$ cat src/rtl/fir_coeff_sequencer_if.sv
// Coefficient stream (cf_*) and coefficient-memory write port (coef_*) of the FIR coefficient sequencer.
// master = sequencer side, slave = coefficient source / memory side.
interface fir_coeff_sequencer_if #(
    parameter int NTAPS  = 64,
    parameter int COEF_W = 16
);
    localparam int AW = (NTAPS > 1) ? $clog2(NTAPS) : 1;

    logic              cf_valid;
    logic [COEF_W-1:0] cf_data;
    logic              cf_ready;
    logic              coef_we;
    logic [AW-1:0]     coef_addr;
    logic [COEF_W-1:0] coef_wdata;

    modport master (
        input  cf_valid, cf_data,
        output cf_ready, coef_we, coef_addr, coef_wdata
    );

    modport slave (
        output cf_valid, cf_data,
        input  cf_ready, coef_we, coef_addr, coef_wdata
    );
endinterface

$ cat src/rtl/fir_coeff_sequencer.sv
// FIR coefficient reload sequencer: FLUSH -> RUN, with LOAD entered on load_start; all outputs registered.
// Coefficient writes appear one cycle after acceptance; cf_ready is high for every LOAD cycle, gaps in cf_valid stall the load.
module fir_coeff_sequencer #(
    parameter int NTAPS        = 64,
    parameter int COEF_W       = 16,
    parameter int FLUSH_CYCLES = 72,
    parameter int FRAME_LEN    = 256
) (
    input  logic                  clk,
    input  logic                  rst,
    input  logic                  load_start,
    input  logic                  abort,
    fir_coeff_sequencer_if.master bus,
    output logic                  fir_clr,
    output logic                  out_valid,
    output logic                  sof,
    output logic                  busy,
    output logic                  load_err
);
    localparam int AW = (NTAPS > 1) ? $clog2(NTAPS) : 1;
    localparam int FW = (FLUSH_CYCLES > 1) ? $clog2(FLUSH_CYCLES) : 1;
    localparam int SW = (FRAME_LEN > 1) ? $clog2(FRAME_LEN) : 1;

    typedef enum logic [1:0] {ST_FLUSH, ST_RUN, ST_LOAD} state_t;

    state_t            state_q, state_d;
    logic [FW-1:0]     flush_cnt_q, flush_cnt_d;
    logic [SW-1:0]     samp_cnt_q, samp_cnt_d;
    logic [AW-1:0]     word_cnt_q, word_cnt_d;
    logic              cf_ready_q, cf_ready_d;
    logic              coef_we_q, coef_we_d;
    logic [AW-1:0]     coef_addr_q, coef_addr_d;
    logic [COEF_W-1:0] coef_wdata_q, coef_wdata_d;
    logic              fir_clr_q, fir_clr_d;
    logic              out_valid_q, out_valid_d;
    logic              sof_q, sof_d;
    logic              busy_q, busy_d;
    logic              load_err_q, load_err_d;
    logic              accept;

    always_comb begin
        state_d      = state_q;
        flush_cnt_d  = flush_cnt_q;
        samp_cnt_d   = samp_cnt_q;
        word_cnt_d   = word_cnt_q;
        coef_we_d    = 1'b0;
        coef_addr_d  = coef_addr_q;
        coef_wdata_d = coef_wdata_q;
        load_err_d   = 1'b0;

        accept = bus.cf_valid && cf_ready_q;
        if (accept) begin
            coef_we_d    = 1'b1;
            coef_addr_d  = word_cnt_q;
            coef_wdata_d = bus.cf_data;
            word_cnt_d   = word_cnt_q + AW'(1);
        end

        case (state_q)
            ST_FLUSH: begin
                if (load_start) begin
                    state_d    = ST_LOAD;
                    word_cnt_d = '0;
                end else if (fir_clr_q) begin
                    // FLUSH with fir_clr still high only happens in the cycle reset is released;
                    // counting begins once the datapath clear has dropped.
                    flush_cnt_d = '0;
                end else if (flush_cnt_q == FW'(FLUSH_CYCLES - 1)) begin
                    state_d    = ST_RUN;
                    samp_cnt_d = '0;
                end else begin
                    flush_cnt_d = flush_cnt_q + FW'(1);
                end
            end
            ST_RUN: begin
                if (load_start) begin
                    state_d    = ST_LOAD;
                    word_cnt_d = '0;
                end else if (samp_cnt_q == SW'(FRAME_LEN - 1)) begin
                    samp_cnt_d = '0;
                end else begin
                    samp_cnt_d = samp_cnt_q + SW'(1);
                end
            end
            ST_LOAD: begin
                // Abort wins over a simultaneous load_start; a word accepted alongside it is still written.
                if (abort) begin
                    load_err_d  = 1'b1;
                    state_d     = ST_FLUSH;
                    flush_cnt_d = '0;
                end else if (accept && (word_cnt_q == AW'(NTAPS - 1))) begin
                    state_d     = ST_FLUSH;
                    flush_cnt_d = '0;
                end else if (load_start) begin
                    load_err_d = 1'b1;
                end
            end
            default: begin
                state_d     = ST_FLUSH;
                flush_cnt_d = '0;
            end
        endcase

        cf_ready_d  = (state_d == ST_LOAD);
        fir_clr_d   = (state_d == ST_LOAD);
        out_valid_d = (state_d == ST_RUN);
        sof_d       = (state_d == ST_RUN) && (samp_cnt_d == '0);
        busy_d      = (state_d != ST_RUN);
    end

    always_ff @(posedge clk or posedge rst) begin
        if (rst) begin
            state_q      <= ST_FLUSH;
            flush_cnt_q  <= '0;
            samp_cnt_q   <= '0;
            word_cnt_q   <= '0;
            cf_ready_q   <= 1'b0;
            coef_we_q    <= 1'b0;
            coef_addr_q  <= '0;
            coef_wdata_q <= '0;
            fir_clr_q    <= 1'b1;
            out_valid_q  <= 1'b0;
            sof_q        <= 1'b0;
            busy_q       <= 1'b1;
            load_err_q   <= 1'b0;
        end else begin
            state_q      <= state_d;
            flush_cnt_q  <= flush_cnt_d;
            samp_cnt_q   <= samp_cnt_d;
            word_cnt_q   <= word_cnt_d;
            cf_ready_q   <= cf_ready_d;
            coef_we_q    <= coef_we_d;
            coef_addr_q  <= coef_addr_d;
            coef_wdata_q <= coef_wdata_d;
            fir_clr_q    <= fir_clr_d;
            out_valid_q  <= out_valid_d;
            sof_q        <= sof_d;
            busy_q       <= busy_d;
            load_err_q   <= load_err_d;
        end
    end

    assign bus.cf_ready   = cf_ready_q;
    assign bus.coef_we    = coef_we_q;
    assign bus.coef_addr  = coef_addr_q;
    assign bus.coef_wdata = coef_wdata_q;
    assign fir_clr        = fir_clr_q;
    assign out_valid      = out_valid_q;
    assign sof            = sof_q;
    assign busy           = busy_q;
    assign load_err       = load_err_q;
endmodule
$ cat src/flat_wrapper.sv
// flat-port wrapper written by rule: the top's interface ports become plain ports
module fir_coeff_sequencer_flat 
#(
    parameter int NTAPS        = 64,
    parameter int COEF_W       = 16,
    parameter int FLUSH_CYCLES = 72,
    parameter int FRAME_LEN    = 256
)
  (clk, rst, load_start, abort, fir_clr, out_valid, sof, busy, load_err, bus_cf_valid, bus_cf_data, bus_cf_ready, bus_coef_we, bus_coef_addr, bus_coef_wdata);
  fir_coeff_sequencer_if #(.NTAPS(NTAPS), .COEF_W(COEF_W)) bus_i ();
  input  logic clk;
  input  logic rst;
  input  logic load_start;
  input  logic abort;
  output logic fir_clr;
  output logic out_valid;
  output logic sof;
  output logic busy;
  output logic load_err;
  input wire logic [$bits(bus_i.cf_valid)-1:0] bus_cf_valid;
  input wire logic [$bits(bus_i.cf_data)-1:0] bus_cf_data;
  output wire logic [$bits(bus_i.cf_ready)-1:0] bus_cf_ready;
  output wire logic [$bits(bus_i.coef_we)-1:0] bus_coef_we;
  output wire logic [$bits(bus_i.coef_addr)-1:0] bus_coef_addr;
  output wire logic [$bits(bus_i.coef_wdata)-1:0] bus_coef_wdata;
  assign bus_i.cf_valid = bus_cf_valid;
  assign bus_i.cf_data = bus_cf_data;
  assign bus_cf_ready = bus_i.cf_ready;
  assign bus_coef_we = bus_i.coef_we;
  assign bus_coef_addr = bus_i.coef_addr;
  assign bus_coef_wdata = bus_i.coef_wdata;
  fir_coeff_sequencer #(.NTAPS(NTAPS), .COEF_W(COEF_W), .FLUSH_CYCLES(FLUSH_CYCLES), .FRAME_LEN(FRAME_LEN)) u_core (.clk(clk), .rst(rst), .load_start(load_start), .abort(abort), .bus(bus_i), .fir_clr(fir_clr), .out_valid(out_valid), .sof(sof), .busy(busy), .load_err(load_err));
endmodule
$ cat config.mk
export PLATFORM = asap7
export DESIGN_NAME = fir_coeff_sequencer_flat
export DESIGN_NICKNAME = d
export VERILOG_FILES = /design/src/rtl/fir_coeff_sequencer_if.sv /design/src/rtl/fir_coeff_sequencer.sv /design/src/flat_wrapper.sv
export SDC_FILE = /design/constraint.sdc
export NUM_CORES = 1
export LEC_CHECK = 0
export BUFFER_PORTS_ARGS = -buffer_cell BUFx4_ASAP7_75t_R
export CELL_PAD_IN_SITES_DETAIL_PLACEMENT = 0
export CELL_PAD_IN_SITES_GLOBAL_PLACEMENT = 1
export CORE_ASPECT_RATIO = 0.7
export CORE_MARGIN = 2
export CORE_UTILIZATION = 40
export CORNER = BC
export CTS_CLUSTER_DIAMETER = 15
export CTS_CLUSTER_SIZE = 20
export DETAILED_ROUTE_END_ITERATION = 8
export PLACE_DENSITY = 0.81
export SLEW_MARGIN = 20
export SYNTH_ARGS = -nofsm -noshare
export SYNTH_HDL_FRONTEND = slang
export SYNTH_SLANG_ARGS = --single-unit
$ cat constraint.sdc
# times in ps, capacitances in fF
create_clock -name clk -period 215 [get_ports clk]
set_input_delay 32.25 -clock clk [delete_from_list [all_inputs] [get_ports clk]]
set_output_delay 32.25 -clock clk [all_outputs]
set_load 2 [all_outputs]
$ cat asap7_excerpts/config.mk
# Excerpt of asap7/config.mk
# A value set with ?= is a default, which the design's own settings replace.
export DONT_USE_CELLS          = *x1p*_ASAP7* *xp*_ASAP7*
export DONT_USE_CELLS          += SDF* ICG*
export IO_PLACER_H             ?= M4
export IO_PLACER_V             ?= M5
export MIN_ROUTING_LAYER       ?= M2
export MIN_CLK_ROUTING_LAYER   ?= M4
export MAX_ROUTING_LAYER       ?= M7
$ cat asap7_excerpts/tech.lef
# Excerpt of asap7/lef/asap7_tech_1x_201209.lef
LAYER M1
  TYPE ROUTING ;
  DIRECTION VERTICAL ;
  PITCH 0.036 ;
  WIDTH 0.018 ;
END M1
LAYER M2
  TYPE ROUTING ;
  DIRECTION HORIZONTAL ;
  WIDTH 0.018 ;
  PITCH 0.045 0.036 ;
END M2
LAYER M3
  TYPE ROUTING ;
  DIRECTION VERTICAL ;
  PITCH 0.036 ;
  WIDTH 0.018 ;
END M3
LAYER M4
  TYPE ROUTING ;
  DIRECTION HORIZONTAL ;
  PITCH 0.048 ;
  WIDTH 0.024 ;
END M4
LAYER M5
  TYPE ROUTING ;
  DIRECTION VERTICAL ;
  PITCH 0.048 ;
  WIDTH 0.024 ;
END M5
LAYER M6
  TYPE ROUTING ;
  DIRECTION HORIZONTAL ;
  PITCH 0.064 ;
  WIDTH 0.032 ;
END M6
LAYER M7
  TYPE ROUTING ;
  DIRECTION VERTICAL ;
  PITCH 0.064 ;
  WIDTH 0.032 ;
  TYPE ROUTING ;
  DIRECTION VERTICAL ;
END M7
# Excerpt of asap7/lef/asap7sc7p5t_28_R_1x_220121a.lef
SITE asap7sc7p5t
  CLASS CORE ;
  SIZE 0.054 BY 0.270 ;
END asap7sc7p5t
$ cat asap7_excerpts/setRC.tcl
# Excerpt of asap7/setRC.tcl
# kohm/um and fF/um, for estimates until the routed wires are extracted.
set_layer_rc -layer M2 -resistance 4.62311E-02 -capacitance 1.84542E-01
set_layer_rc -layer M3 -resistance 3.63251E-02 -capacitance 1.53955E-01
set_layer_rc -layer M4 -resistance 2.03083E-02 -capacitance 1.89434E-01
set_layer_rc -layer M5 -resistance 1.93005E-02 -capacitance 1.71593E-01
set_layer_rc -layer M6 -resistance 1.18619E-02 -capacitance 1.76146E-01
set_layer_rc -layer M7 -resistance 1.25311E-02 -capacitance 1.47030E-01
set_wire_rc -signal -resistance 3.23151E-02 -capacitance 1.73323E-01
set_wire_rc -clock -resistance 5.13971E-02 -capacitance 1.44549E-01
$ cat asap7_excerpts/cells.lib
/* An excerpt, not the whole library; the values are those that the flow read. Cells: for some kinds
   of gate, the type with the most instances after synthesis of run 1. Some cells of the worst setup
   path after synthesis of run 1 are included. Some of that path's arcs have their delay table, with
   only the index points near the path's slews and loads. Of an arc's conditions, only those that
   set its delay on the path are kept. The other tables are samples, cut to their first index
   points. Units and nominal conditions, the same in each file, are given once. Other cells,
   attributes and tables are omitted. */
/* asap7/lib/NLDM/asap7sc7p5t_INVBUF_RVT_FF_nldm_220122.lib.gz */
library (asap7sc7p5t_INVBUF_RVT_FF_nldm_211120) {
  delay_model : table_lookup;
  capacitive_load_unit (1,ff);
  leakage_power_unit : "1pW";
  time_unit : "1ps";
  voltage_unit : "1V";
  input_threshold_pct_fall : 50;
  input_threshold_pct_rise : 50;
  nom_temperature : 0;
  nom_voltage : 0.77;
  output_threshold_pct_fall : 50;
  output_threshold_pct_rise : 50;
  slew_lower_threshold_pct_fall : 10;
  slew_lower_threshold_pct_rise : 10;
  slew_upper_threshold_pct_fall : 90;
  slew_upper_threshold_pct_rise : 90;
  operating_conditions (PVT_0P77V_0C) {
    process : 1;
    temperature : 0;
    voltage : 0.77;
  }
  lu_table_template (delay_template_7x7_x1) {
    variable_1 : input_net_transition;
    variable_2 : total_output_net_capacitance;
  }
  cell (BUFx3_ASAP7_75t_R) {
    area : 0.08748;
    pin (Y) {
      direction : output;
      function : "A";
      max_capacitance : 92.16;
      timing () {
        related_pin : "A";
        timing_sense : positive_unate;
        timing_type : combinational;
        cell_fall (delay_template_7x7_x1) {
          index_1 ("5, 10");
          index_2 ("2.88, 5.76, 11.52");
          values ( \
            "13.7857, 16.5021, 21.2998", \
            "15.4008, 18.1104, 22.91" \
          );
        }
      }
    }
    pin (A) {
      direction : input;
      capacitance : 0.693513;
      rise_capacitance : 0.693366;
      fall_capacitance : 0.693513;
    }
  }
  cell (INVx1_ASAP7_75t_R) {
    area : 0.04374;
    leakage_power () {
      value : 32.6162;
    }
    pin (Y) {
      direction : output;
      function : "!A";
      max_capacitance : 46.08;
    }
    pin (A) {
      direction : input;
      capacitance : 0.683716;
      rise_capacitance : 0.683678;
      fall_capacitance : 0.683716;
    }
  }
}
/* asap7/lib/NLDM/asap7sc7p5t_OA_RVT_FF_nldm_211120.lib.gz */
library (asap7sc7p5t_OA_RVT_FF_nldm_211120) {
  lu_table_template (delay_template_7x7_x1) {
    variable_1 : input_net_transition;
    variable_2 : total_output_net_capacitance;
  }
  power_lut_template (power_template_7x7_x1) {
    variable_1 : input_transition_time;
    variable_2 : total_output_net_capacitance;
  }
  cell (OA21x2_ASAP7_75t_R) {
    area : 0.10206;
    leakage_power () {
      value : 118.393;
    }
    pin (Y) {
      direction : output;
      function : "(A1 * B) + (A2 * B)";
      max_capacitance : 92.16;
      timing () {
        related_pin : "A1";
        timing_sense : positive_unate;
        timing_type : combinational;
        cell_fall (delay_template_7x7_x1) {
          index_1 ("10, 20");
          index_2 ("1.44, 2.88");
          values ( \
            "18.0556, 20.5361", \
            "20.2547, 22.7275" \
          );
        }
      }
      internal_power () {
        related_pin : "B";
        when : "(!A1 * A2)";
        rise_power (power_template_7x7_x1) {
          index_1 ("5, 10");
          index_2 ("1.44, 2.88, 5.76");
          values ( \
            "0.2211, 0.231332, 0.242734", \
            "0.215092, 0.224645, 0.236653" \
          );
        }
      }
    }
    pin (A1) {
      direction : input;
      capacitance : 0.618357;
      rise_capacitance : 0.61012;
      fall_capacitance : 0.618357;
    }
    pin (A2) {
      direction : input;
      capacitance : 0.64849;
      rise_capacitance : 0.64849;
      fall_capacitance : 0.648421;
    }
    pin (B) {
      direction : input;
      capacitance : 0.636321;
      rise_capacitance : 0.636321;
      fall_capacitance : 0.629252;
    }
  }
  cell (OAI21x1_ASAP7_75t_R) {
    area : 0.11664;
    pin (Y) {
      direction : output;
      function : "(!A1 * !A2) + (!B)";
      max_capacitance : 46.08;
      timing () {
        related_pin : "B";
        timing_sense : negative_unate;
        timing_type : combinational;
        when : "(!A1 * A2)";
        cell_rise (delay_template_7x7_x1) {
          index_1 ("5, 10");
          index_2 ("0.72, 1.44, 2.88");
          values ( \
            "4.5153, 5.54415, 7.57303", \
            "5.77036, 7.0775, 9.24196" \
          );
        }
      }
    }
    pin (A1) {
      direction : input;
      capacitance : 1.23921;
      rise_capacitance : 1.23921;
      fall_capacitance : 1.22492;
    }
    pin (A2) {
      direction : input;
      capacitance : 1.07892;
      rise_capacitance : 1.07761;
      fall_capacitance : 1.07892;
    }
    pin (B) {
      direction : input;
      capacitance : 1.37889;
      rise_capacitance : 1.37827;
      fall_capacitance : 1.37889;
    }
  }
}
/* asap7/lib/NLDM/asap7sc7p5t_SIMPLE_RVT_FF_nldm_211120.lib.gz */
library (asap7sc7p5t_SIMPLE_RVT_FF_nldm_250407) {
  lu_table_template (delay_template_7x7) {
    variable_1 : input_net_transition;
    variable_2 : total_output_net_capacitance;
  }
  cell (AND5x2_ASAP7_75t_R) {
    area : 0.2916;
    pin (Y) {
      direction : output;
      function : "(A * B * C * D * E)";
      max_capacitance : 368.64;
      timing () {
        related_pin : "E";
        timing_sense : positive_unate;
        timing_type : combinational;
        cell_fall (delay_template_7x7) {
          index_1 ("20, 40");
          index_2 ("5.76, 11.52");
          values ( \
            "31.6945, 39.0312", \
            "38.1972, 45.4829" \
          );
        }
      }
    }
    pin (A) {
      direction : input;
      capacitance : 1.08663;
      rise_capacitance : 1.08328;
      fall_capacitance : 1.08663;
    }
    pin (B) {
      direction : input;
      capacitance : 1.0386;
      rise_capacitance : 1.0386;
      fall_capacitance : 1.00759;
    }
    pin (C) {
      direction : input;
      capacitance : 1.07039;
      rise_capacitance : 1.07039;
      fall_capacitance : 1.03911;
    }
    pin (D) {
      direction : input;
      capacitance : 1.03709;
      rise_capacitance : 1.03709;
      fall_capacitance : 1.00225;
    }
    pin (E) {
      direction : input;
      capacitance : 1.02537;
      rise_capacitance : 1.02537;
      fall_capacitance : 0.990492;
    }
  }
  cell (NAND2x1_ASAP7_75t_R) {
    area : 0.08748;
    cell_leakage_power : 73.0228;
    leakage_power () {
      value : 73.0228;
    }
    pin (Y) {
      direction : output;
      function : "(!A) + (!B)";
      max_capacitance : 46.08;
    }
    pin (A) {
      direction : input;
      capacitance : 1.07898;
      rise_capacitance : 1.07898;
      fall_capacitance : 1.04531;
    }
    pin (B) {
      direction : input;
      capacitance : 1.08055;
      rise_capacitance : 1.07894;
      fall_capacitance : 1.08055;
    }
  }
  cell (NOR3x2_ASAP7_75t_R) {
    area : 0.2916;
    pin (Y) {
      direction : output;
      function : "(!A * !B * !C)";
      max_capacitance : 92.16;
      timing () {
        related_pin : "C";
        timing_sense : negative_unate;
        timing_type : combinational;
        cell_fall (delay_template_7x7) {
          index_1 ("40, 80, 160");
          index_2 ("2.88, 5.76");
          values ( \
            "20.9608, 25.5269", \
            "27.6612, 33.521", \
            "37.0689, 44.5721" \
          );
        }
      }
    }
    pin (A) {
      direction : input;
      capacitance : 2.90047;
      rise_capacitance : 2.90047;
      fall_capacitance : 2.88995;
    }
    pin (B) {
      direction : input;
      capacitance : 2.83544;
      rise_capacitance : 2.73629;
      fall_capacitance : 2.83544;
    }
    pin (C) {
      direction : input;
      capacitance : 2.63188;
      rise_capacitance : 2.52492;
      fall_capacitance : 2.63188;
    }
  }
  cell (OR3x1_ASAP7_75t_R) {
    area : 0.08748;
    cell_leakage_power : 72.8067;
    leakage_power () {
      value : 72.8067;
    }
    pin (Y) {
      direction : output;
      function : "(A) + (B) + (C)";
      max_capacitance : 46.08;
    }
    pin (A) {
      direction : input;
      capacitance : 0.653695;
      rise_capacitance : 0.653695;
      fall_capacitance : 0.652467;
    }
    pin (B) {
      direction : input;
      capacitance : 0.613187;
      rise_capacitance : 0.60146;
      fall_capacitance : 0.613187;
    }
    pin (C) {
      direction : input;
      capacitance : 0.646268;
      rise_capacitance : 0.633163;
      fall_capacitance : 0.646268;
    }
  }
  cell (OR4x2_ASAP7_75t_R) {
    area : 0.11664;
    pin (Y) {
      direction : output;
      function : "(A) + (B) + (C) + (D)";
      max_capacitance : 92.16;
      timing () {
        related_pin : "C";
        timing_sense : positive_unate;
        timing_type : combinational;
        cell_fall (delay_template_7x7) {
          index_1 ("5, 10, 20, 40");
          index_2 ("1.44, 2.88");
          values ( \
            "31.1404, 34.4198", \
            "32.0426, 35.3186", \
            "33.772, 37.0467", \
            "37.1491, 40.4303" \
          );
        }
      }
    }
    pin (A) {
      direction : input;
      capacitance : 0.656953;
      rise_capacitance : 0.656953;
      fall_capacitance : 0.655805;
    }
    pin (B) {
      direction : input;
      capacitance : 0.61397;
      rise_capacitance : 0.602273;
      fall_capacitance : 0.61397;
    }
    pin (C) {
      direction : input;
      capacitance : 0.611683;
      rise_capacitance : 0.599487;
      fall_capacitance : 0.611683;
    }
    pin (D) {
      direction : input;
      capacitance : 0.629715;
      rise_capacitance : 0.616013;
      fall_capacitance : 0.629715;
    }
  }
}
/* asap7/lib/NLDM/asap7sc7p5t_SEQ_RVT_FF_nldm_220123.lib */
library (asap7sc7p5t_SEQ_RVT_FF_nldm_220123) {
  lu_table_template (delay_template_7x7) {
    variable_1 : input_net_transition;
    variable_2 : total_output_net_capacitance;
  }
  power_lut_template (passive_power_template_7x1) {
    variable_1 : input_transition_time;
  }
  cell (DFFASRHQNx1_ASAP7_75t_R) {
    area : 0.37908;
    leakage_power () {
      value : 190.671;
    }
    pin (QN) {
      direction : output;
      function : "IQN";
      max_capacitance : 46.08;
      timing () {
        related_pin : "CLK";
        timing_sense : non_unate;
        timing_type : rising_edge;
        cell_rise (delay_template_7x7) {
          index_1 ("5, 10");
          index_2 ("5.76, 11.52, 23.04");
          values ( \
            "55.9834, 72.4464, 103.23", \
            "57.5094, 74.0094, 104.727" \
          );
        }
      }
    }
    pin (CLK) {
      direction : input;
      capacitance : 0.503152;
      rise_capacitance : 0.503152;
      fall_capacitance : 0.502958;
      internal_power () {
        when : "(!D * !RESETN * !SETN * !QN)";
        rise_power (passive_power_template_7x1) {
          index_1 ("5, 10");
          values ( \
            "0.3345, 0.32966" \
          );
        }
      }
    }
    pin (D) {
      direction : input;
      capacitance : 0.623429;
      rise_capacitance : 0.623429;
      fall_capacitance : 0.620511;
    }
    pin (RESETN) {
      direction : input;
      capacitance : 0.802909;
      rise_capacitance : 0.802909;
      fall_capacitance : 0.800303;
    }
    pin (SETN) {
      direction : input;
      capacitance : 1.16446;
      rise_capacitance : 1.16211;
      fall_capacitance : 1.16446;
    }
    ff (IQN,IQNN) {
      clear : "!SETN";
      clocked_on : "CLK";
      next_state : "!D";
      preset : "!RESETN";
    }
  }
}
---- Yosys cells after proc, flatten, opt, wreduce, memory -nomap -nowiden ----
Cells that the tools add are included.
storage, ports and cells
  flip-flop bits (word level) ............. 52
  output and inout bits ................... 29
  word-level logic and storage cells ...... 62
operators by class
  add/subtract/negate cells ............... 3
  equality and inequality tests ........... 11
  multiplexer cells ....................... 27
  bitwise gates (word level) .............. 1
  reductions and logical operators ........ 7
operators with widths
  cell                 count
  $mux 8               5
  $mux 7               5
  $pmux 7 s3           1
  $mux 6               3
  $pmux 8 s2           1
  $mux 2               6
  $add 8x1->8 const B  1
  $eq 8x8->1 const B   1
  $logic_not 8->1      1
  $add 7x1->7 const B  1
  $eq 7x7->1 const B   1
  $add 6x1->6 const B  1
  $eq 6x6->1 const B   1
  $ne 3x2->1 const B   2
  $pmux 2 s3           1
  $mux 1               5
  $eq 2x1->1 const B   2
  $eq 2x2->1 const B   2
  $reduce_and 4->1     1
  $logic_and 1x1->1    3
  $logic_not 2->1      1
  $ne 2x1->1 const B   1
  $ne 2x2->1 const B   1
  $reduce_or 2->1      1
  $not 1->1            1

---- Logic depth before layout (Yosys ltp) ----
Gate-level depths: netlist of run 1.
  word-level depth ........................ 7
  gate-level depth with buffers ........... 7

---- Worst setup path after synthesis of run 1 ----
No wires, ideal clock.
  path kind ............................... flip-flop to flip-flop
  from .................................... register u_core.flush_cnt_q[2]
  to ...................................... register u_core.flush_cnt_q[2]
  arrival time ............................ 185.0 ps
  data required time ...................... 199.4 ps
  path slack .............................. 14.5 ps
  stages on the path, launching flop included .. 7
  path buffers ............................ 1
  period minus slack after synthesis ...... 200.5 ps
  cells stage by stage .................... DFFASRHQNx1 NOR3x2 AND5x2 OR4x2 BUFx3 OA21x2 OAI21x1
on the way
  longest elaborated chain between the ends .. 5
  elaborated cells between the ends (all ways) .. 8
  classes of those cells .................. add/sub (1); eq/ne (2); mux (4); reduce/logical (1)
ends and longest elaborated chain
  element                 RTL line                    RTL
  from (decl)             fir_coeff_sequencer.sv:27   logic [FW-1:0] flush_cnt_q, flush_cnt_d;
  from (signal assigned)  fir_coeff_sequencer.sv:128  flush_cnt_q <= flush_cnt_d;
  $add 7x1->7             fir_coeff_sequencer.sv:72   flush_cnt_d = flush_cnt_q + FW'(1);
  $mux 7                  fir_coeff_sequencer.sv:68   end else if (flush_cnt_q == FW'(FLUSH_CYCLES - 1)) begin
  $mux 7                  fir_coeff_sequencer.sv:64   end else if (fir_clr_q) begin
  $mux 7                  fir_coeff_sequencer.sv:61   if (load_start) begin
  $pmux 7 s3              fir_coeff_sequencer.sv:59   case (state_q)
Parallel ways exist; a longest one is shown, timed or not. The select of a mux whose other input is x is not followed.
A chain may end at the register's enable or synchronous reset.

---- Final worst setup path of run 1 ----
  from .................................... register u_core.flush_cnt_q[1]
  to ...................................... register u_core.sof_q, in the netlist u_core.sof
on the way
  longest elaborated chain between the ends .. 7
  elaborated cells between the ends (all ways) .. 12
  classes of those cells .................. eq/ne (2); mux (8); reduce/logical (2)
ends and longest elaborated chain
  element                                        RTL line                    RTL
  $eq 7x7->1 (*)                                 fir_coeff_sequencer.sv:68
  $mux 8 or $mux 2 (tied branches)               fir_coeff_sequencer.sv:68
  $mux 8 or $mux 2 (tied branches)               fir_coeff_sequencer.sv:64
  $mux 8 or $mux 2 (tied branches)               fir_coeff_sequencer.sv:61
  $pmux 8 s2 or $pmux 2 s3 (tied branches)       fir_coeff_sequencer.sv:59
  $logic_not 8->1 or $eq 2x1->1 (tied branches)  fir_coeff_sequencer.sv:107  sof_d = (state_d == ST_RUN) && (samp_cnt_d == '0);
  $logic_and 1x1->1 (*)                          fir_coeff_sequencer.sv:107
  via u_core.sof_d                               fir_coeff_sequencer.sv:36   logic sof_q, sof_d;
  to (signal assigned)                           fir_coeff_sequencer.sv:123  sof_q <= 1'b0;
  to (signal assigned)                           fir_coeff_sequencer.sv:137  sof_q <= sof_d;
  to (decl)                                      fir_coeff_sequencer.sv:36
Mark *: on every way through the listed nets, which the timed path passes. The rest lies on a longest branch.

---- Cells and area after synthesis of run 1, for the excerpt's cell types ----
instances and area
  cell                           count  area (um2)
  DFFASRHQNx1                    50     18.954
  INVx1                          47     2.056
  OA21x2                         28     2.858
  OR3x1                          28     2.449
  NAND2x1                        22     1.925
  OAI21x1                        6      0.700
  AND5x2                         2      0.583
  OR4x2                          2      0.233
  BUFx3                          2      0.175
  NOR3x2                         1      0.292
  types not in the excerpt (22)  77     7.552
  total                          265    37.777

---- Slew, load and delay along the worst setup path after synthesis of run 1 ----
No wires, ideal clock.
start of the path
  path kind ............................... flip-flop to flip-flop
  launch clock arrival .................... 0.0 ps
arc by arc
  cell         pins       transitions   input transition (ps)  load (fF)  cell delay (ps)
  DFFASRHQNx1  CLK -> QN  rise -> rise  0.0                    6.10       55.4
  NOR3x2       C -> Y     rise -> fall  45.7                   3.26       22.6
  AND5x2       E -> Y     fall -> fall  24.6                   5.22       32.5
  OR4x2        C -> Y     fall -> fall  17.4                   0.69       31.6
  BUFx3        A -> Y     fall -> fall  9.9                    6.72       18.9
  OA21x2       A1 -> Y    fall -> fall  14.3                   1.38       18.9
  OAI21x1      B -> Y     fall -> rise  8.0                    0.62       5.1
end of the path
  arrival time ............................ 185.0 ps
  data required time ...................... 199.4 ps
  path slack .............................. 14.5 ps

==> impl_results.md, run 1 <==
- Crit-path cells: NOR3x2 > AND5x2 > AO221x1 > OA211x2 > AND5x2
- Total CTS buffers: 5
- Slew Limit Fails: 0
- Final period util: 95.1%
- Worst R2R Setup Slack: 10 ps
- Synth cell types: 32
- Leak: 0.0252 uW
- Multi-input logic area: 15.3 um^2
- CTS tree: done
- Crit path arrival time: 234 ps
- Top_reg_cell synth: DFFASRHQNx1
- Htree depth: 2
- Post-DRT Antenna Nets: 0
- Overflow after GRT: 0
- First-pass GRT wire length: 1220 um
- Remaining DRCs: 0
- Most frequent CP cell: AND5x2
- Dpl hpwl: 604 um
- Count of final setup violators: 0
- Worst-Skew Late Latency: 44 ps
- CP Launch Type: register
- Synth async-reset ratio: 100%
- Setup TNS: 0 ps
- Area growth syn-to-layout: 27.5%
- Status: completed
- Critical Path Slowest Stage Cell: DFFASRHQNx1
- Initial Util: 41.8%
- Vias post-DR: 2734
- Ant diodes: 0
- RSZ-0062 raised after global routing: no
- CTS Sinks: 50
- Syn avg cell area: 0.143 um^2
- Final-layout fill cell count: 530
- Chip width: 15.6 um
- Synthesized area: 37.8 um^2
- Worst Hold Class: in -> async
- Crit Path Max Fanout: 8
- Number of max-cap violations: 0
- Hold Buf Count CTS: 0
- WL final: 762 um
- Peak VDD IR: 5.26 mV
- Largest net degree at the start of global routing: 28
- CP max stage delay: 54 ps
- Fin nets: 399
- DR WL/cell: 1.74 um
- Overall routing resource usage: 4.92%
- Clock Tree Buf Depth: 2
- Req. time, crit path: 245 ps
- Most common library cell in the layout ignoring fill and taps: BUFx4
- Root Buffer Master: BUFx4
- PwrDens: 19900 nW/um^2
- Register area share after synthesis: 50.2%
- DIE HEIGHT: 12.1 um
- Via/cell ratio: 6.26
- Clk_skew: 3.13 ps
- PortBufs: 49
- Ports: 50
- Core ar.: 90.5 um^2
- Reg-to-Reg Start: u_core.flush_cnt_q[1]$_DFFE_PP0P_
- Cells after Synth: 265
- Setup Fix Bufs, Post-CTS: 0
- Die footprint: 189 um^2
- Worst reg2reg path depth: 5
- Fin. Hold Viols: 0
- Vias in the first global route: 2408
- RR Endpoint: u_core.sof$_DFF_PP0_
- Gpl congestion: 0.546
- Min Tclk post-route: 205 ps
- Register bit total from synthesis: 50
- Setup CP Type: reg -> reg
- Row Count: 29
- Worst path bufs/invs: 0
- Crit-path leading delay family: simple AND/OR/NAND/NOR gates
- CTS resizes: 0
- Clk pin slew, worst setup/hold paths: 21 ps
- Slew @ Worst Pin: 82.0 ps
- Yosys synthesis warning count: 1
- CP Capture Type: register
- Most frequent cells in the layout: BUFx4, DFFASRHQNx1, TIEHIx1
- Worst hold slack: 3.36 ps
- Fmax: 4890 MHz
- Relative slew slack: 74.4%
- Area occupied by registers: 19.0 um^2
- Drt first pass iters: 2
- Initial DRC Count: 80
- Layout cell share with drive strength beyond 1: 34.3%
[per-stage QoR]
step,total power (uW),setup WS [ps],utilization (%),instances,instance area (um^2)
2_1_floorplan,630,14.5,-,314,39.9
3_3_place_gp,742,15.7,52.1,429,47.2
3_5_place_dp,745,14.3,52.1,429,47.2
4_1_cts,966,12.2,53.2,437,48.2
5_1_grt,993,6.98,53.2,437,48.2
6_report,957,10.4,53.2,437,48.2
[cell usage after synthesis, types with 2 or more instances]
cell type / instances / area (um^2)
BUFx3: 2 / 0.175
NAND2x1: 22 / 1.92
AND3x1: 10 / 0.875
DFFASRHQNx1: 50 / 19.0
INVx2: 3 / 0.175
AND5x2: 2 / 0.583
AND2x2: 5 / 0.437
OA21x2: 28 / 2.86
OR3x1: 28 / 2.45
OA211x2: 2 / 0.233
OR4x1: 8 / 0.816
OR2x2: 6 / 0.525
AOI21x1: 3 / 0.350
INVx1: 47 / 2.06
AO21x1: 14 / 1.22
BUFx6f: 5 / 0.729
BUFx2: 5 / 0.365
OR4x2: 2 / 0.233
NOR2x1: 5 / 0.437
OAI21x1: 6 / 0.700
[logic make-up (layout without fill, tap and decap cells)]
kind of cell	Yosys count	count (layout)	synth area share, %
DFF	50	50	50.2
AOI/OAI and AO/OA	56	56	15.4
and+or+nand+nor	95	95	24.7
other	1	50	0.116
buffers and inverters	62	127	9.26
xor gates and xnor gates	1	1	0.425
[registers in the layout, summed over array words and instances (netlist names)]
register,count
u_core.state_q,1
u_core.busy,1
u_core.word_cnt_q,6
u_core.bus.cf_ready,1
u_core.bus.coef_addr,6
u_core.load_err,1
u_core.samp_cnt_q,8
u_core.bus.coef_we,1
u_core.fir_clr,1
u_core.bus.coef_wdata,16
u_core.flush_cnt_q,7
u_core.sof,1
[how the worst max path moves through the flow]
stage                                            from  slack, ps  cells after the start                           endpoint
finish              u_core.flush_cnt_q[1]$_DFFE_PP0P_         10                      5               u_core.sof$_DFF_PP0_
global route        u_core.flush_cnt_q[1]$_DFFE_PP0P_          7                      5               u_core.sof$_DFF_PP0_
CTS                 u_core.flush_cnt_q[1]$_DFFE_PP0P_         12                      5               u_core.sof$_DFF_PP0_
detailed placement                         load_start         14                      6               u_core.sof$_DFF_PP0_
global placement                           load_start         16                      6               u_core.sof$_DFF_PP0_
floorplan           u_core.flush_cnt_q[2]$_DFFE_PP0P_         14                      6  u_core.flush_cnt_q[2]$_DFFE_PP0P_
[cell type report]
type	count	share of cell area, %
clock buffers	7	1.91
multi-input cells	152	31.7
well taps	58	3.51
flip-flops and latches	50	39.4
inverters	50	4.63
tie cells	50	4.54
clock inverters	1	0.182
repair buffers	69	14.1
[routing by layer]
| layer | vias to the layer above | track usage (%) | part of all wire, % | routed length (um) |
|---|---|---|---|---|
| M2 | 1515 | 12.0 | 44 | 335 |
| M1 | 1042 | - | - | - |
| M4 | 35 | 2.51 | 10 | 77 |
| M6 | 0 | 0 | 0 | 0 |
| M3 | 142 | 8.49 | 43 | 326 |
| M5 | 0 | 1.25 | 3.0 | 23 |
| M7 | - | 0 | 0 | 0 |
[power by group]
group | switching, uW | leakage, uW | total [uW] | internal, uW
Combinational | 167 | 0.0186 | 345 | 178
Sequential | 29.7 | 0.00576 | 386 | 357
Clock | 114 | 0.000826 | 225 | 111
Total | 310 | 0.0252 | 957 | 646
[worst reg2reg max path, stage delays in order (launching register included)]
cell	delay, ps
DFFASRHQNx1	54
NOR3x2	17
AND5x2	39
AO221x1	29
OA211x2	22
AND5x2	29
No activity file was read; power rests on OpenSTA's default activity.
==> run 2, diff against run 1 <==
Settings changed: PLACE_DENSITY 0.81 to not set, PLACE_DENSITY_LB_ADDON set to 0.1.
==> run 2 against run 1 <==
  * Final cell count fell by 0.23%
  * Clock power barely moved
  * Maximum frequency rose by 1.3%
  * Clock skew fell by 0.81 ps
  * Sequential cell count did not move
  * Setup slack improved by 2.7 ps
  * First-iteration DRC count fell by 43%
  * Register-to-register slack improved by 3 ps
  * Largest cell class unchanged
==> impl_results.md, run 2 (synthesis results as in run 1) <==
- Vias in the first global route: 2469 (+2.5%)
- Clk pin slew, worst setup/hold paths: 20 ps (about the same)
- Total CTS buffers: 5 (unchanged)
- Worst hold slack: 3.86 ps (+0.500 ps)
- Number of max-cap violations: 0 (unchanged)
- Crit Path Max Fanout: 8 (unchanged)
- Fin. Hold Viols: 0 (unchanged)
- Critical Path Slowest Stage Cell: DFFASRHQNx1
- CP max stage delay: 54 ps (about the same)
- PortBufs: 49 (unchanged)
- Post-DRT Antenna Nets: 0 (unchanged)
- Multi-input logic area: 15.3 um^2 (unchanged)
- Slew @ Worst Pin: 85.2 ps (+3.25 ps)
- CP Launch Type: register
- Most frequent CP cell: AND5x2
- DIE HEIGHT: 12.1 um (unchanged)
- Setup CP Type: reg -> reg
- Fin nets: 398 (-0.25%)
- Finished Layout Cells: 436 (-0.23%)
- Clock Tree Buf Depth: 2 (unchanged)
- CTS resizes: 0 (unchanged)
- Final-layout fill cell count: 513 (-3.2%)
- Drt first pass iters: 3 (+1)
- Relative slew slack: 73.4% (-1.0 points)
- Dpl hpwl: 611 um (+1.1%)
- Largest register FFs: 16 (unchanged)
- CTS Sinks: 50 (unchanged)
- DR WL/cell: 1.79 um (+2.5%)
- Hold Buf Count CTS: 0 (unchanged)
- Layout cell share with drive strength beyond 1: 34.1% (-0.17 points)
- Fmax: 4950 MHz (+1.3%)
- Core ar.: 90.5 um^2 (unchanged)
- Crit path arrival time: 234 ps (about the same)
- Overall routing resource usage: 5.06% (+0.13 points)
- Overflow after GRT: 0 (unchanged)
- Setup Fix Bufs, Post-CTS: 0 (unchanged)
- Remaining DRCs: 0 (unchanged)
- Setup TNS: 0 ps (unchanged)
- RSZ-0062 raised after global routing: no
- Largest net degree at the start of global routing: 28 (unchanged)
- Worst path bufs/invs: 0 (unchanged)
- Crit-path cells: AND2x2 > AND5x2 > AO221x1 > OA211x2 > AND5x2
- Via/cell ratio: 6.24 (-0.28%)
- Ant diodes: 0 (unchanged)
- Crit-path leading delay family: simple AND/OR/NAND/NOR gates
- Min Tclk post-route: 202 ps (-2.71 ps)
- Ports: 50 (unchanged)
- Worst setup margin: 13.1 ps (+2.71 ps)
- Most frequent cells in the layout: BUFx4, DFFASRHQNx1, TIEHIx1
- Htree depth: 2 (unchanged)
- Worst-Skew Late Latency: 43 ps (about the same)
- PwrDens: 19900 nW/um^2 (+0.33%)
- Most common library cell in the layout ignoring fill and taps: BUFx4
- Leak: 0.0248 uW (-1.7%)
- Tot Pwr: 956 uW (about the same)
- Peak VDD IR: 5.51 mV (+4.8%)
- WL final: 779 um (+2.2%)
- Root Buffer Master: BUFx4
- Count of final setup violators: 0 (unchanged)
- Worst slack, placed: 15.3 ps (+1.01 ps)
- Final period util: 93.9% (-1.3 points)
- Die footprint: 189 um^2 (unchanged)
- Req. time, crit path: 247 ps (+2 ps)
- Area occupied by registers: 19.0 um^2 (unchanged)
- Vias post-DR: 2720 (-0.51%)
- Row Count: 29 (unchanged)
- Chip width: 15.6 um (unchanged)
- CTS tree: done
- Initial DRC Count: 46 (-43%)
- Area growth syn-to-layout: 27.1%
- Slew Limit Fails: 0 (unchanged)
- First-pass GRT wire length: 1250 um (+2.0%)
- Gpl congestion: 0.545 (-0.26%)
- Worst Hold Class: in -> async
- CP Capture Type: register
- Placed cell count: 428 (-0.23%)
- Initial Util: 41.8% (unchanged)
- Clk_skew: 2.32 ps (-0.812 ps)
- Status: completed
[run 2: final cells by class]
| type | count | share of cell area, % |
|---|---|---|
| tap | 58 | 3.52 |
| tie | 50 | 4.56 |
| clock buffer | 8 | 2.07 |
| multi-input combinational | 152 | 31.8 |
| sequential | 50 | 39.5 |
| inverter | 50 | 4.65 |
| timing repair buffer | 68 | 13.9 |
[run 2: worst paths after layout]
kind | from | slack [ps] | endpoint | cells past startpoint
max | u_core.flush_cnt_q[4]$_DFFE_PP0P_ | 13 | u_core.sof$_DFF_PP0_ | 5
min | rst | 4 | u_core.flush_cnt_q[2]$_DFFE_PP0P_ | 2
max reg2reg | u_core.flush_cnt_q[4]$_DFFE_PP0P_ | 13 | u_core.sof$_DFF_PP0_ | 5
min reg2reg | u_core.bus.coef_addr[0]$_DFFE_PP0P_ | 41 | u_core.bus.coef_addr[0]$_DFFE_PP0P_ | 1
max in group asynchronous | rst | 162 | u_core.load_err$_DFF_PP0_ | 3
min in group clk | abort | 16 | u_core.load_err$_DFF_PP0_ | 3
[run 2: layer usage]
layer  GRT usage (%)  vias to the layer above  routed length, um
M7                 0                        -                  0
M6                 0                        0                  0
M5              1.22                        0                 24
M4              2.06                       35                 63
M3              8.91                      139                338
M2              12.6                     1506                352
M1                 -                     1040                  -
[run 2: metrics by stage]
step	util, %	instance area (um^2)
floorplan	-	39.9
global placement	51.9	47.0
detailed placement	51.9	47.0
CTS	53.0	48.0
global route	53.0	48.0
finish	53.0	48.0
[run 2: where the power goes]
part	leakage, uW	switching, uW	total [uW]	internal [uW]
clock network	0.000805	111	225	114
logic	0.0182	166	344	178
registers	0.00576	30.7	388	357
[run 2: worst register-to-register path, delay by kind of cell, from the launching register on]
family,cells,stage delay [ps]
simple gates,3,86
compound gates,2,51
flops,1,54
